==> config.mk <==
export PLATFORM = asap7
export DESIGN_NAME = tree_loader_ctrl
export DESIGN_NICKNAME = d
export VERILOG_FILES = /design/src/rtl/tree_loader_ctrl.sv
export SDC_FILE = /design/constraint.sdc
export NUM_CORES = 1
export LEC_CHECK = 0
export BUFFER_PORTS_ARGS = -buffer_cell BUFx4_ASAP7_75t_R
export CELL_PAD_IN_SITES_DETAIL_PLACEMENT = 1
export CELL_PAD_IN_SITES_GLOBAL_PLACEMENT = 1
export CORE_UTILIZATION = 44
export CORNER = BC
export DETAILED_ROUTE_END_ITERATION = 10
export PLACE_DENSITY_LB_ADDON = 0.2
export SETUP_SLACK_MARGIN = 10.0
export SLEW_MARGIN = 20
export SYNTH_ARGS = -nofsm -noshare
export SYNTH_HDL_FRONTEND = slang
export SYNTH_SLANG_ARGS = --single-unit
==> constraint.sdc <==
# times in ps, capacitances in fF
create_clock -name clk -period 270 [get_ports clk]
set_input_delay 40.5 -clock clk [delete_from_list [all_inputs] [get_ports clk]]
set_output_delay 40.5 -clock clk [all_outputs]
set_load 2 [all_outputs]
==> src/rtl/tree_loader_ctrl.sv <==
// tree_loader_ctrl: feeds a 5x5 image row by row into a tree classifier.
// Each row is held on ui_out for HOLD_CYCLES clocks. After the last row,
// the controller waits SETTLE_CYCLES clocks for the classifier to settle.
// It then captures result_in and pulses done for one cycle.
module tree_loader_ctrl #(
  parameter int HOLD_CYCLES   = 2,
  parameter int SETTLE_CYCLES = 3
) (
  input  logic        clk,
  input  logic        rst,
  input  logic        start,
  input  logic        abort,
  input  logic [24:0] img_in,
  input  logic [7:0]  result_in,
  output logic [7:0]  ui_out,
  output logic        busy,
  output logic        done,
  output logic [7:0]  result,
  output logic        result_valid
);

  typedef enum logic [1:0] {IDLE, LOAD, SETTLE, DONE} state_t;

  // Terminal counts are compared against 8-bit counters, so a legal
  // parameter (1..255) can never make a counter wrap.
  localparam logic [7:0] HOLD_LAST   = 8'(HOLD_CYCLES - 1);
  localparam logic [7:0] SETTLE_LAST = 8'(SETTLE_CYCLES - 1);
  localparam logic [7:0] LAST_ROW    = 8'd5;

  state_t      state, next_state;
  logic [24:0] img_reg, next_img;
  logic [7:0]  row, next_row;
  logic [7:0]  cnt, next_cnt;
  logic [7:0]  next_result;
  logic        next_valid;
  logic [4:0]  row_bits;

  // State and datapath registers; a synchronous reset clears everything.
  always_ff @(posedge clk) begin
    if (rst) begin
      state        <= IDLE;
      img_reg      <= '0;
      row          <= '0;
      cnt          <= '0;
      result       <= '0;
      result_valid <= 1'b0;
    end else begin
      state        <= next_state;
      img_reg      <= next_img;
      row          <= next_row;
      cnt          <= next_cnt;
      result       <= next_result;
      result_valid <= next_valid;
    end
  end

  // Next-state logic. In every state, abort takes priority over start.
  always_comb begin
    next_state  = state;
    next_img    = img_reg;
    next_row    = row;
    next_cnt    = cnt;
    next_result = result;
    next_valid  = result_valid;
    case (state)
      IDLE: begin
        if (start && !abort) begin
          next_state = LOAD;
          next_img   = img_in;
          next_row   = 8'd1;
          next_cnt   = '0;
        end
      end
      LOAD: begin
        if (abort) begin
          next_state = IDLE;
          next_row   = '0;
          next_cnt   = '0;
        end else if (cnt == HOLD_LAST) begin
          next_cnt = '0;
          if (row == LAST_ROW) begin
            next_state = SETTLE;
            next_row   = '0;
          end else begin
            next_row = row + 8'd1;
          end
        end else begin
          next_cnt = cnt + 8'd1;
        end
      end
      SETTLE: begin
        if (abort) begin
          next_state = IDLE;
          next_cnt   = '0;
        end else if (cnt == SETTLE_LAST) begin
          next_state  = DONE;
          next_cnt    = '0;
          next_result = result_in;
          next_valid  = 1'b1;
        end else begin
          next_cnt = cnt + 8'd1;
        end
      end
      DONE: begin
        next_state = IDLE;
      end
      default: begin
        next_state = IDLE;
      end
    endcase
  end

  // Outputs depend only on registered state. Row r maps to img_reg[5r-1:5r-5].
  always_comb begin
    row_bits = 5'd0;
    case (row)
      8'd1:    row_bits = img_reg[4:0];
      8'd2:    row_bits = img_reg[9:5];
      8'd3:    row_bits = img_reg[14:10];
      8'd4:    row_bits = img_reg[19:15];
      8'd5:    row_bits = img_reg[24:20];
      default: row_bits = 5'd0;
    endcase
    ui_out = (state == LOAD) ? {row_bits, row[2:0]} : 8'h00;
    busy   = (state == LOAD) || (state == SETTLE);
    done   = (state == DONE);
  end

endmodule

==> impl.org, run 1 <==
** Global routing
- The number of global-route vias before repair is between 2000 and 3000.
- Global-route M2 utilization :: a little under 20%
- In this run the most used layer during global routing was M2.
- Remaining global-route overflow :: 0
- M4 Track Usage GR :: 2.13%
- Entering global routing, the biggest net connects 28 pins.
- Wire length of the first global-routing pass :: between 1 and 1.5 mm
- For this run, the total global-route usage over all layers was measured as between 7 and 8%.
- Global routing used between 10% and 20% of the available M3 tracks.

** Detailed routing
- Detailed-routing iteration count for the pre-antenna-repair pass :: 3
- Antenna Nets Post-Route :: 0
- Aggregate routed wire length :: 859 um
- Via count normalized by instance count :: a little under 7
- Initial drt markers :: between 100 and 150
- For this run, design rule violations remaining after detail routing come to 0.
- Routed length per instance :: just under 2 um
- DR vias :: 3075

** Worst setup path
- Worst reg2reg path startpoint :: cnt[2]$_SDFFE_PP0P_
- On the worst path, the slowest cell contributes a delay of between 50 and 60 ps.
- Cells along the critical path :: INVx1 -> OR3x1 -> OA21x2 -> OA222x2 -> NOR2x1 -> BUFx4
- Worst r2r path cells :: 5
- Maximum net fanout on the critical path :: 8
- The slowest stage of the critical path is the DFFHQNx2_ASAP7_75t_R cell.
- The worst setup path is captured at an output pin.
- The setup check on the worst reg-to-reg path leaves a slack of roughly 59 ps.
- Required time at the worst-slack endpoint :: approximately 230 ps
- Type of origin of the critical path :: flop
- Worst setup path startpoint :: row[3]$_SDFFE_PP0P_
- Capture instance of the worst register-to-register path :: row[4]$_SDFFE_PP0P_
- The critical path is of the reg -> out type.
- Critical path arrival :: between 200 and 250 ps

** Synthesis
- Count of warnings emitted by yosys :: 1
- Synth area leaders :: DFFHQNx1_ASAP7_75t_R, OA211x2_ASAP7_75t_R, NAND2x1_ASAP7_75t_R
- Counting flops with an async set or reset pin after synthesis yields a share of 0%.
- The cell count after synthesis came out at around 320.
- Library cell occupying the most area in the post-synthesis netlist :: DFFHQNx1_ASAP7_75t_R
- Area share of the largest cell type after synthesis :: between 30% and 40%
- Net count of the mapped netlist :: 355
- Counting distinct cell types in the post-synthesis netlist gives 34.
- Yosys instantiated no cell more often than DFFHQNx1_ASAP7_75t_R.
- Ys flop type :: DFFHQNx1_ASAP7_75t_R
- A synthesized cell averages roughly 0.13 sq um.
- Synthesized cell area :: 40.7 sq um
- Total of flip-flops plus latches after synthesis :: 52
- Sequential fraction of the synthesis area :: a little under two fifths
- List of most frequent post-synthesis cells :: DFFHQNx1_ASAP7_75t_R, NAND2x1_ASAP7_75t_R, OA211x2_ASAP7_75t_R

** Status
- Outcome :: finished, final reports clean

** Clocking
- Clock-pin slew was measured on the worst setup and hold paths at around 36 ps.
- CTS tree :: built
- The number of clock buffers added by TritonCTS is 5.
- CTS H-Tree Depth :: 2
- For this design, the sink count on the clock tree is 52.
- CTS Hold Bufs :: 0
- CTS placed an instance of BUFx2_ASAP7_75t_R at the clock tree root.
- The later pin in the worst-skew pair is clocked with a latency of between 40 and 50 ps.
- In this run the deepest clock path goes through 2 buffers.

** Die
- The die is about 12 um wide.
- Die Footprint :: 135 sq um
- Chip height :: 11.6 um
- The total area inside the core boundary comes to approximately 90 sq um.
- Starting utilization of the core area :: a little under half
- The floorplan has 35 rows.
- Number of primary I/O pins :: 56

** Final layout
- The filler cells instantiated in the layout total 628.
- Compared with the post-synthesis result, the final layout area differs by 21.2%.
- Of the cells placed in the final design, the portion with a size suffix greater than 1 is a little under half.
- Antenna diode instance count :: 0
- Number of flip-flops in the largest register :: 25
- The final layout contains around 410 nets.

** STA
- Worst Tran Pin Value :: 72.7 ps
- In the final timing run, aggregate negative setup slack is 0 ps.
- For the final database, setup skew stands at 4.78 ps.
- Slew HR :: 77.3%
- Fmax :: between 3000 and 4000 MHz
- Fin. max-slew vios :: 0
- Share of the cycle needed by the critical path after routing :: between 90% and 100%
- Setup violations remaining at the end of the flow were counted as 0.
- For the finished layout, the period the worst path requires is between 200 and 300 ps.
- The number of hold violations in the final report came to 0.
- Unrepaired setup endpoints after global routing :: true
- Final hold analysis gives a worst-case slack of roughly 9.5 ps.

** Place
- At the end of routability-driven placement, the weighted congestion stood at between 0.5 and 0.6.
- After legalization and detailed placement, the total HPWL measured 659 um.
- Input and output buffers added on the ports amount to 55.

** Power
- In this run the static leakage power is about 0.033 uW.
- Pwr Density :: between 15000 and 20000 nW/um^2
- Across the VDD grid, the largest voltage drop is 4.45 mV.

** Flow run
- Across the run, the number of max-cap violations was 0.

** Worst hold path
- Hold Path Class :: in -> reg
- Hold Path Sink :: result_valid$_SDFFE_PP0P_
- Worst hold path startpoint :: rst
- Hold Path Stages :: 2
layout make-up:
class / instances / area (sq um) / share of cell area, %
Clock inverter: 2 / 0.175 / 0.355
Timing Repair Buffer: 72 / 7.30 / 14.8
Sequential cell: 52 / 15.3 / 30.9
Inverter: 28 / 1.25 / 2.54
Clock buffer: 6 / 0.481 / 0.976
Tap cell: 70 / 2.04 / 4.14
Multi-Input combinational cell: 216 / 22.8 / 46.2
routing by layer:
layer	wire length, um	vias up
M7	0	-
M6	0	0
M5	33	0
M4	54	39
M3	401	119
M2	371	1672
M1	-	1245
metrics by stage:
| stage | utilization, % | instances | area, sq um | worst slack, ps | power, uW |
|---|---|---|---|---|---|
| floorplan | - | 318 | 40.7 | 67.0 | 646 |
| global placement | 52.4 | 428 | 47.3 | 47.8 | 694 |
| detailed placement | 52.4 | 428 | 47.3 | 45.2 | 695 |
| CTS | 53.9 | 442 | 48.7 | 10.2 | 834 |
| global route | 54.6 | 446 | 49.3 | 8.28 | 862 |
| finish | 54.6 | 446 | 49.3 | 12.9 | 836 |
cell families (layout without fill, tap and decap cells):
kind of cell / count (synthesis) / count (layout) / synth area share (%)
AND/OR/NAND/NOR: 119 / 119 / 28.1
XOR/XNOR: 2 / 2 / 0.789
flip-flops: 52 / 52 / 37.3
buffers and inverters: 50 / 108 / 7.31
AO/OA/AOI/OAI: 95 / 95 / 26.5
repair_timing:
item	CTS	global route
gates resized for setup	8	5
setup endpoints to repair	5	5
pin swaps	1	9
endpoints found under the hold margin	0	0
setup buffers	6	4
worst max-delay path: cells and delay by family (launching register included):
kind / cells / cell delay, ps
buf+inv: 2 / 32
flops: 1 / 58
simple gates: 2 / 37
compound gates: 2 / 44
placed cells by master, fill, tap and decap left out, types with 5 or more instances in the layout:
| cell type | instances |
|---|---|
| DFFHQNx1_ASAP7_75t_R | 46 |
| OA21x2_ASAP7_75t_R | 11 |
| AND4x1_ASAP7_75t_R | 7 |
| DFFHQNx2_ASAP7_75t_R | 6 |
| BUFx3_ASAP7_75t_R | 14 |
| NOR2x1_ASAP7_75t_R | 8 |
| AND2x2_ASAP7_75t_R | 12 |
| OR4x1_ASAP7_75t_R | 7 |
| BUFx2_ASAP7_75t_R | 5 |
| NAND2x1_ASAP7_75t_R | 42 |
| OR2x2_ASAP7_75t_R | 5 |
| OA211x2_ASAP7_75t_R | 40 |
| AO21x1_ASAP7_75t_R | 21 |
| BUFx4_ASAP7_75t_R | 53 |
| AOI21x1_ASAP7_75t_R | 5 |
| INVx1_ASAP7_75t_R | 26 |
| OAI21x1_ASAP7_75t_R | 7 |
| AND3x1_ASAP7_75t_R | 13 |
| OR3x1_ASAP7_75t_R | 12 |
worst max path at each step:
stage / to / slack (ps) / depth (start not counted)
finish: ui_out[4] / 13 / 6
floorplan: row[2]$_SDFFE_PP0P_ / 67 / 5
global route: ui_out[4] / 8 / 6
CTS: ui_out[4] / 10 / 6
detailed placement: ui_out[5] / 45 / 6
global placement: ui_out[5] / 48 / 6
report_power, final:
group	switching, uW	internal, uW	leakage [uW]
clock	99.2	40.2	0.000435
sequential	34.5	344	0.00877
combinational	171	146	0.0242
total	305	531	0.0334
Power figures use the tool's default switching activity.
==> inputs of run 2 (changes only) <==
--- a/config.mk
+++ b/config.mk
@@ -11,7 +11,7 @@
 export CORE_UTILIZATION = 44
 export CORNER = BC
 export DETAILED_ROUTE_END_ITERATION = 10
-export PLACE_DENSITY_LB_ADDON = 0.2
+export PLACE_DENSITY_LB_ADDON = 0.1
 export SETUP_SLACK_MARGIN = 10.0
 export SLEW_MARGIN = 20
 export SYNTH_ARGS = -nofsm -noshare
==> run 2 against run 1 <==
Against the previous run:
- clock power is essentially flat
- combinational power fell by 1%
- clock skew is 1.4 ps lower
- total power shrank 0.37%
- first-iteration DRC count down 37%
- register-to-register slack worse by 9 ps
- clock-buffer cell count up 1
- die area stayed put
- critical path depth stayed put
- routed wire length down 1.4%
- critical path type unchanged
- largest cell class unchanged
==> impl.org, run 2 (synthesis results as in run 1) <==
** Die
- The area of the core region is 90.3 sq um (unchanged).
- The number of core rows was 35 (unchanged).
- Chip height :: 11.6 um (unchanged)
- The top-level port count came to 56 (unchanged).
- Die Footprint :: 135 sq um (unchanged)
- The die boundary width came to 11.6 um (unchanged).
- The initial cell density of the core was 45.0% (unchanged).

** STA
- The final count of negative-setup-slack endpoints came to 0 (unchanged).
- Worst hold slack across all endpoints :: 10.2 ps (was 9.46 ps)
- The headroom to the max-slew limit came to 56.6% (was 77.3%).
- The part of the cycle the worst path needs came to 94.5% (was 95.2%).
- Fin. max-slew vios :: 0 (unchanged)
- Unrepaired setup endpoints after global routing :: true (unchanged)
- The achievable clock frequency came to 3920 MHz (was 3890 MHz).
- Post-route minimum period :: 255 ps (was 257 ps)
- The sum of negative setup slack is 0 ps (unchanged).
- The worst-margin pin slew is 139 ps (was 72.7 ps).
- The number of hold violations in the final report was 0 (unchanged).
- The worst-case clock skew came to 3.39 ps (was 4.78 ps).

** Global routing
- Wire length of the first global-routing pass :: 1.38 mm (was 1.41 mm)
- The number of global-route vias before repair is 2961 (was 2960).
- The most used routing layer in global routing was M2 (unchanged).
- Global-route usage over all layers :: 7.74% (was 7.92%)
- Maximum number of pins on one net before global-route repair :: 32 (was 28)
- M3 Track Usage GR :: 14.6% (was 14.7%)
- Global-route M2 utilization :: 18.6% (was 19.4%)
- Remaining global-route overflow :: 0 (unchanged)
- The M4 routing resource usage after global routing came to 2.25% (was 2.13%).

** Power
- Proportion of power drawn by combinational gates :: 37.6% (was 38.0%)
- Pwr Density :: 16900 nW/um^2 (was 17000 nW/um^2)
- Cell internal power dissipation :: 533 uW (was 531 uW)
- Portion of total power attributed to the clock network :: 16.7% (about the same)
- The sequential fraction of design power came to 45.6% (was 45.3%).
- Proportion of total power due to net switching :: 35.9% (was 36.5%)
- Switch Pwr :: 299 uW (was 305 uW)
- Standby leakage power :: 0.0334 uW (about the same)
- The largest voltage drop on the vdd net was 4.29 mV (was 4.45 mV).

** Worst setup path
- Maximum net fanout on the critical path :: 5 (was 8)
- Cells along the critical path: AND4x2 -> NAND2x2 -> OR2x2 -> OA33x2 -> AOI21x1 -> BUFx4f (was INVx1 -> OR3x1 -> OA21x2 -> OA222x2 -> NOR2x1 -> BUFx4).
- The data arrival at the endpoint of the critical path was 215 ps (was 217 ps).
- The register-to-register setup slack came to 49 ps (was 59 ps).
- Type of origin of the critical path :: flop (unchanged)
- Required time at the worst-slack endpoint :: 230 ps (about the same)
- The slowest cell on the critical path is DFFHQNx1_ASAP7_75t_R (was DFFHQNx2_ASAP7_75t_R).
- The capturing element type of the critical path is an output pin (unchanged).
- The start-to-end type of the worst setup path is reg -> out (unchanged).
- Worst r2r path cells :: 5 (unchanged)
- The maximum single-stage delay on the critical path was 49 ps (was 58 ps).

** Detailed routing
- The number of vias after detailed routing came to 3055 (was 3075).
- The per-cell via count in the routed design came to 6.90 (was 6.89).
- Antenna Nets Post-Route :: 0 (unchanged)
- Routed length per instance :: 1.91 um (was 1.93 um)
- The length of the first detailed-routing pass in iterations was 4 (was 3).
- Initial drt markers :: 67 (was 107)
- Aggregate routed wire length :: 847 um (was 859 um)
- DRC viols :: 0 (unchanged)

** Clocking
- Clock Tree Buf Depth :: 2 (unchanged)
- CTS Root Buffer Type :: BUFx2_ASAP7_75t_R (unchanged)
- CTS H-Tree Depth :: 2 (unchanged)
- The number of clock sinks was 52 (unchanged).
- The CTS tree is built (unchanged).
- CTS clock-pin slew for the worst setup and hold paths :: 33 ps (was 36 ps)
- The number of buffers created by CTS was 5 (unchanged).
- Latest clock arrival within the worst-skew pair :: 42 ps (was 44 ps)

** Flow run
- The number of maximum-capacitance violations is 0 (unchanged).

** Place
- Final GP Congestion :: 0.540 (was 0.557)
- The number of I/O port buffers was 55 (unchanged).
- The cell count after placement was 427 (was 428).
- Instance area after placement :: 47.2 sq um (was 47.3 sq um)
- The post-DP HPWL is 646 um (was 659 um).

** Final layout
- Ratio of cells with drive above 1 in the final layout :: 45.3% (was 45.5%)
- Growth of design area from synthesis to finish :: 21.0% (was 21.2%)
- The summed area of non-filler cells in the final layout was 49.2 sq um (was 49.3 sq um).
- The total area of sequential cells came to 15.2 sq um (was 15.3 sq um).
- The non-filler instance count after layout was 443 (was 446).
- Antenna diode instance count :: 0 (unchanged)
- Commonest non-fill, non-tap cells in the layout :: BUFx4_ASAP7_75t_R, DFFHQNx1_ASAP7_75t_R, NAND2x1_ASAP7_75t_R (unchanged)
- The commonest non-fill, non-tap cell in the layout was BUFx4_ASAP7_75t_R (unchanged).
- Total area of multi-input combinational cells :: 22.9 sq um (was 22.8 sq um)
- Number of nets in the finished design :: 409 (was 412)
- The flip-flop count of the largest register, all copies and words added is 25 (unchanged).
- Finished Core Util :: 54.5% (was 54.6%)
- Number of inserted filler cells in the final layout :: 650 (was 628)

** Worst hold path
- Hold Path Stages :: 2 (unchanged)
- The classification of the worst-slack hold path is in -> reg (unchanged).

** Status
- Outcome :: finished, final reports clean (unchanged)
-- run 2: path summary, 6_finish.rpt --
path                                                 from                        end
worst max-delay path                  row[6]$_SDFFE_PP0P_                  ui_out[5]
worst min-delay path                                  rst  result_valid$_SDFFE_PP0P_
worst max register to register      state[1]$_SDFFE_PP0P_        row[0]$_SDFFE_PP0P_
worst min register to register  result_valid$_SDFFE_PP0P_  result_valid$_SDFFE_PP0P_
-- run 2: per-stage QoR --
step,total power [uW],worst slack [ps]
floorplan,646,67.0
detailed placement,695,43.2
global placement,694,46.7
global route,861,5.10
finish,833,14.7
CTS,834,10.3
-- run 2: power by group through the flow --
stage               Combinational, uW  Clock [uW]  Sequential [uW]
finish                            313         139              380
global route                      328         150              383
CTS                               312         143              379
detailed placement                306           0              389
global placement                  304           0              390
floorplan                         273           0              373
-- run 2: final cells by class --
type | count | share of cell area (%)
Clock buffer | 7 | 1.21
Clock inverter | 1 | 0.148
Inverter | 28 | 2.58
Multi-Input combinational cell | 216 | 46.5
Sequential cell | 52 | 31.0
Tap cell | 70 | 4.15
Timing Repair Buffer | 69 | 14.4
-- run 2: repair_timing --
action,4_1_cts,5_1_grt
setup endpoints to repair,5,5
cloned,0,0
resized for setup,8,11
pin swaps,3,10
hold endpoints to repair,0,0
hold buffers,0,0
setup buffers,4,4
-- run 2: worst max-delay path, delay by kind of cell, from the launching register on --
family / cells / cell delay [ps]
compound gates: 2 / 35
buf+inv: 1 / 16
flops: 1 / 49
simple gates: 3 / 71
-- run 2: metal layers --
metal	share of wire (%)	routed length, um
M2	42	359
M3	47	399
M4	6.6	56
M5	3.8	32
M6	0	0
M7	0	0
==> inputs of run 3 (changes only) <==
--- a/config.mk
+++ b/config.mk
@@ -10,8 +10,10 @@
 export CELL_PAD_IN_SITES_GLOBAL_PLACEMENT = 1
 export CORE_UTILIZATION = 44
 export CORNER = BC
+export CTS_CLUSTER_SIZE = 25
 export DETAILED_ROUTE_END_ITERATION = 10
 export PLACE_DENSITY_LB_ADDON = 0.1
+export RECOVER_POWER = 100
 export SETUP_SLACK_MARGIN = 10.0
 export SLEW_MARGIN = 20
 export SYNTH_ARGS = -nofsm -noshare
==> run 3 against run 2 <==
Against the previous run:
- design area shrank 0.92%
- clock power about the same
- routed wire length increased by 0.24%
- largest cell class unchanged
- critical endpoint unchanged
- flip-flop and latch count stayed put
- critical path depth did not move
- critical path type unchanged
- sequential power about the same
- total power fell by 0.25%
- worst setup slack gained 0.77 ps
- sequential share of layout area rose by 0.26 points
- utilization shrank 0.50 points
- via count is 1.0% higher
==> impl.org, run 3 (synthesis results as in run 1) <==
** Worst setup path
- The largest fanout on the critical path is 5 (unchanged).
- The required time at the worst-slack endpoint was 230 ps (about the same).
- Critical path capture point type :: output pin (unchanged)
- Critical path arrival :: 214 ps (was 215 ps)
- The type of element launching the critical path was a flop (unchanged).
- The register-to-register setup slack is 39 ps (was 49 ps).
- The critical path launch point was row[6]$_SDFFE_PP0P_ (unchanged).
- Worst r2r path cells :: 5 (unchanged)
- Critical Setup Path Class :: reg -> out (unchanged)
- The source of the worst register-to-register timing path is state[1]$_SDFFE_PP0P_ (unchanged).
- The termination of the worst setup path is ui_out[5] (unchanged).
- Capture instance of the worst register-to-register path :: img_reg[4]$_SDFFE_PP0P_ (was row[0]$_SDFFE_PP0P_)

** Detailed routing
- Top layer in use :: M5 (unchanged)
- Wire length on M3 :: 400 um (was 399 um)
- DRC viols :: 0 (unchanged)
- The length of the first detailed-routing pass in iterations came to 3 (was 4).
- The average detailed-routed wire length per instance came to 1.92 um (was 1.91 um).
- The post-route M2 wirelength came to 366 um (was 359 um).
- The per-cell via count in the routed design came to 6.97 (was 6.90).
- The number of vias after detailed routing was 3087 (was 3055).
- The amount of wire on M4 after detailed routing is 49 um (was 56 um).
- Antenna Nets Post-Route :: 0 (unchanged)
- The number of design-rule violations left by the first detailed-router iteration was 78 (was 67).
- Aggregate routed wire length :: 849 um (was 847 um)

** Final layout
- The layout net count is 409 (unchanged).
- The commonest non-fill, non-tap cell in the layout is BUFx4_ASAP7_75t_R (unchanged).
- The summed area of non-filler cells in the final layout was 48.8 sq um (was 49.2 sq um).
- Commonest non-fill, non-tap cells in the layout :: BUFx4_ASAP7_75t_R, DFFHQNx1_ASAP7_75t_R, NAND2x1_ASAP7_75t_R (unchanged)
- The number of inserted diodes was 0 (unchanged).
- Growth of design area from synthesis to finish :: 19.9% (was 21.0%)
- The non-filler instance count after layout came to 443 (unchanged).
- The number of fill cells in the layout is 655 (was 650).
- The proportion of layout cells with a drive suffix above 1 came to 44.5% (was 45.3%).
- Number of flip-flops in the largest register :: 25 (unchanged)

** STA
- Final setup TNS :: 0 ps (unchanged)
- The worst hold-check slack was 10.3 ps (was 10.2 ps).
- Final worst slack :: 15.5 ps (was 14.7 ps)
- Post-route minimum period :: 255 ps (about the same)
- The number of hold violations in the final report came to 0 (unchanged).
- The worst-case clock skew was 3.50 ps (was 3.39 ps).
- The achievable clock frequency is 3930 MHz (was 3920 MHz).
- The final count of negative-setup-slack endpoints is 0 (unchanged).
- The worst-margin pin slew was 139 ps (about the same).
- The part of the cycle the worst path needs is 94.3% (was 94.5%).
- The number of max-slew violations in the final report is 0 (unchanged).
- The headroom to the max-slew limit was 56.6% (about the same).
- Unrepaired setup endpoints after global routing: true (unchanged).

** Clocking
- CTS H-Tree Depth :: 2 (unchanged)
- Latest clock arrival within the worst-skew pair :: 42 ps (about the same)
- Clock Tree Buf Depth :: 2 (unchanged)
- CTS Root Buffer Type :: BUFx2_ASAP7_75t_R (unchanged)
- The number of clock sinks was 52 (unchanged).
- The CTS tree is built (unchanged).
- CTS Hold Bufs :: 0 (unchanged)
- CTS clock-pin slew for the worst setup and hold paths :: 33 ps (about the same)
- Number of buffers inserted during clock tree synthesis :: 5 (unchanged)

** Place
- The post-placement cell area was 47.2 sq um (unchanged).
- Placed cells :: 427 (unchanged)
- The setup slack after placement was 43.2 ps (unchanged).
- Detailed-placement wirelength estimate :: 646 um (unchanged)
- Port Buffer Count :: 55 (unchanged)
- The placer's final routability congestion estimate came to 0.540 (unchanged).

** Die
- Row Count :: 35 (unchanged)
- The top-level port count came to 56 (unchanged).
- Chip height :: 11.6 um (unchanged)
- The initial cell density of the core came to 45.0% (unchanged).
- The area of the core region came to 90.3 sq um (unchanged).
- Die Wd :: 11.6 um (unchanged)
- Die Footprint :: 135 sq um (unchanged)

** Global routing
- The total global routing track utilization is 7.74% (unchanged).
- Remaining global-route overflow :: 0 (unchanged)
- The first-pass GRT wire length came to 1.38 mm (unchanged).
- Maximum number of pins on one net before global-route repair :: 32 (unchanged)
- The number of global-route vias before repair was 2961 (unchanged).

** Power
- Maximum resistive drop on vdd :: 4.27 mV (was 4.29 mV)
- Pwr Density :: 17000 nW/um^2 (was 16900 nW/um^2)
- Standby leakage power :: 0.0330 uW (was 0.0334 uW)

** Status
- Outcome: finished, final reports clean (unchanged).

** Worst hold path
- Worst hold path startpoint :: rst (unchanged)
- Hold Path Class :: in -> reg (unchanged)

** Flow run
- The number of maximum-capacitance violations is 0 (unchanged).
-- run 3: critical path, cell delays in order (launching register included) --
cell and delay (ps):
DFFHQNx1_ASAP7_75t_R 49, AND4x2_ASAP7_75t_R 38, NAND2x2_ASAP7_75t_R 13, OR2x2_ASAP7_75t_R 20
OA33x2_ASAP7_75t_R 25, AOI21x1_ASAP7_75t_R 10, BUFx4f_ASAP7_75t_R 16
-- run 3: power breakdown --
part,internal [uW],total (uW),switching [uW]
Clock,45.4,140,94.4
Combinational,143,312,169
Sequential,343,379,36.1
Total,531,831,299
-- run 3: area by class of cell --
type | count | area, sq um | area share [%]
Multi-Input combinational cell | 216 | 22.6 | 46.2
Sequential cell | 52 | 15.2 | 31.2
Timing Repair Buffer | 69 | 7.01 | 14.4
Tap cell | 70 | 2.04 | 4.19
Inverter | 28 | 1.27 | 2.60
Clock buffer | 7 | 0.598 | 1.23
Clock inverter | 1 | 0.0729 | 0.149
-- run 3: layer usage --
metal	vias up	track usage, %
M1	1239	-
M6	0	0
M7	-	0
M2	1667	18.6
M4	45	2.25
M3	136	14.6
M5	0	2.30
-- run 3: worst min path at each step --
stage	end	slack (ps)	cells past startpoint
global route	result_valid$_SDFFE_PP0P_	7	2
global placement	result_valid$_SDFFE_PP0P_	36	1
floorplan	result_valid$_SDFFE_PP0P_	35	1
detailed placement	result_valid$_SDFFE_PP0P_	36	1
CTS	result_valid$_SDFFE_PP0P_	9	2
finish	result_valid$_SDFFE_PP0P_	10	2
-- run 3: repair_timing --
item / 4_1_cts / 5_1_grt
resized for setup: 8 / 11
setup buffers: 4 / 4
setup endpoints to repair: 5 / 5
pin swaps: 3 / 10
-- run 3: per-stage QoR --
step           utilization (%)  total power, uW
2_1_floorplan                -              646
3_3_place_gp              52.2              694
3_5_place_dp              52.2              695
4_1_cts                   53.7              834
5_1_grt                   54.0              858
6_report                  54.0              831
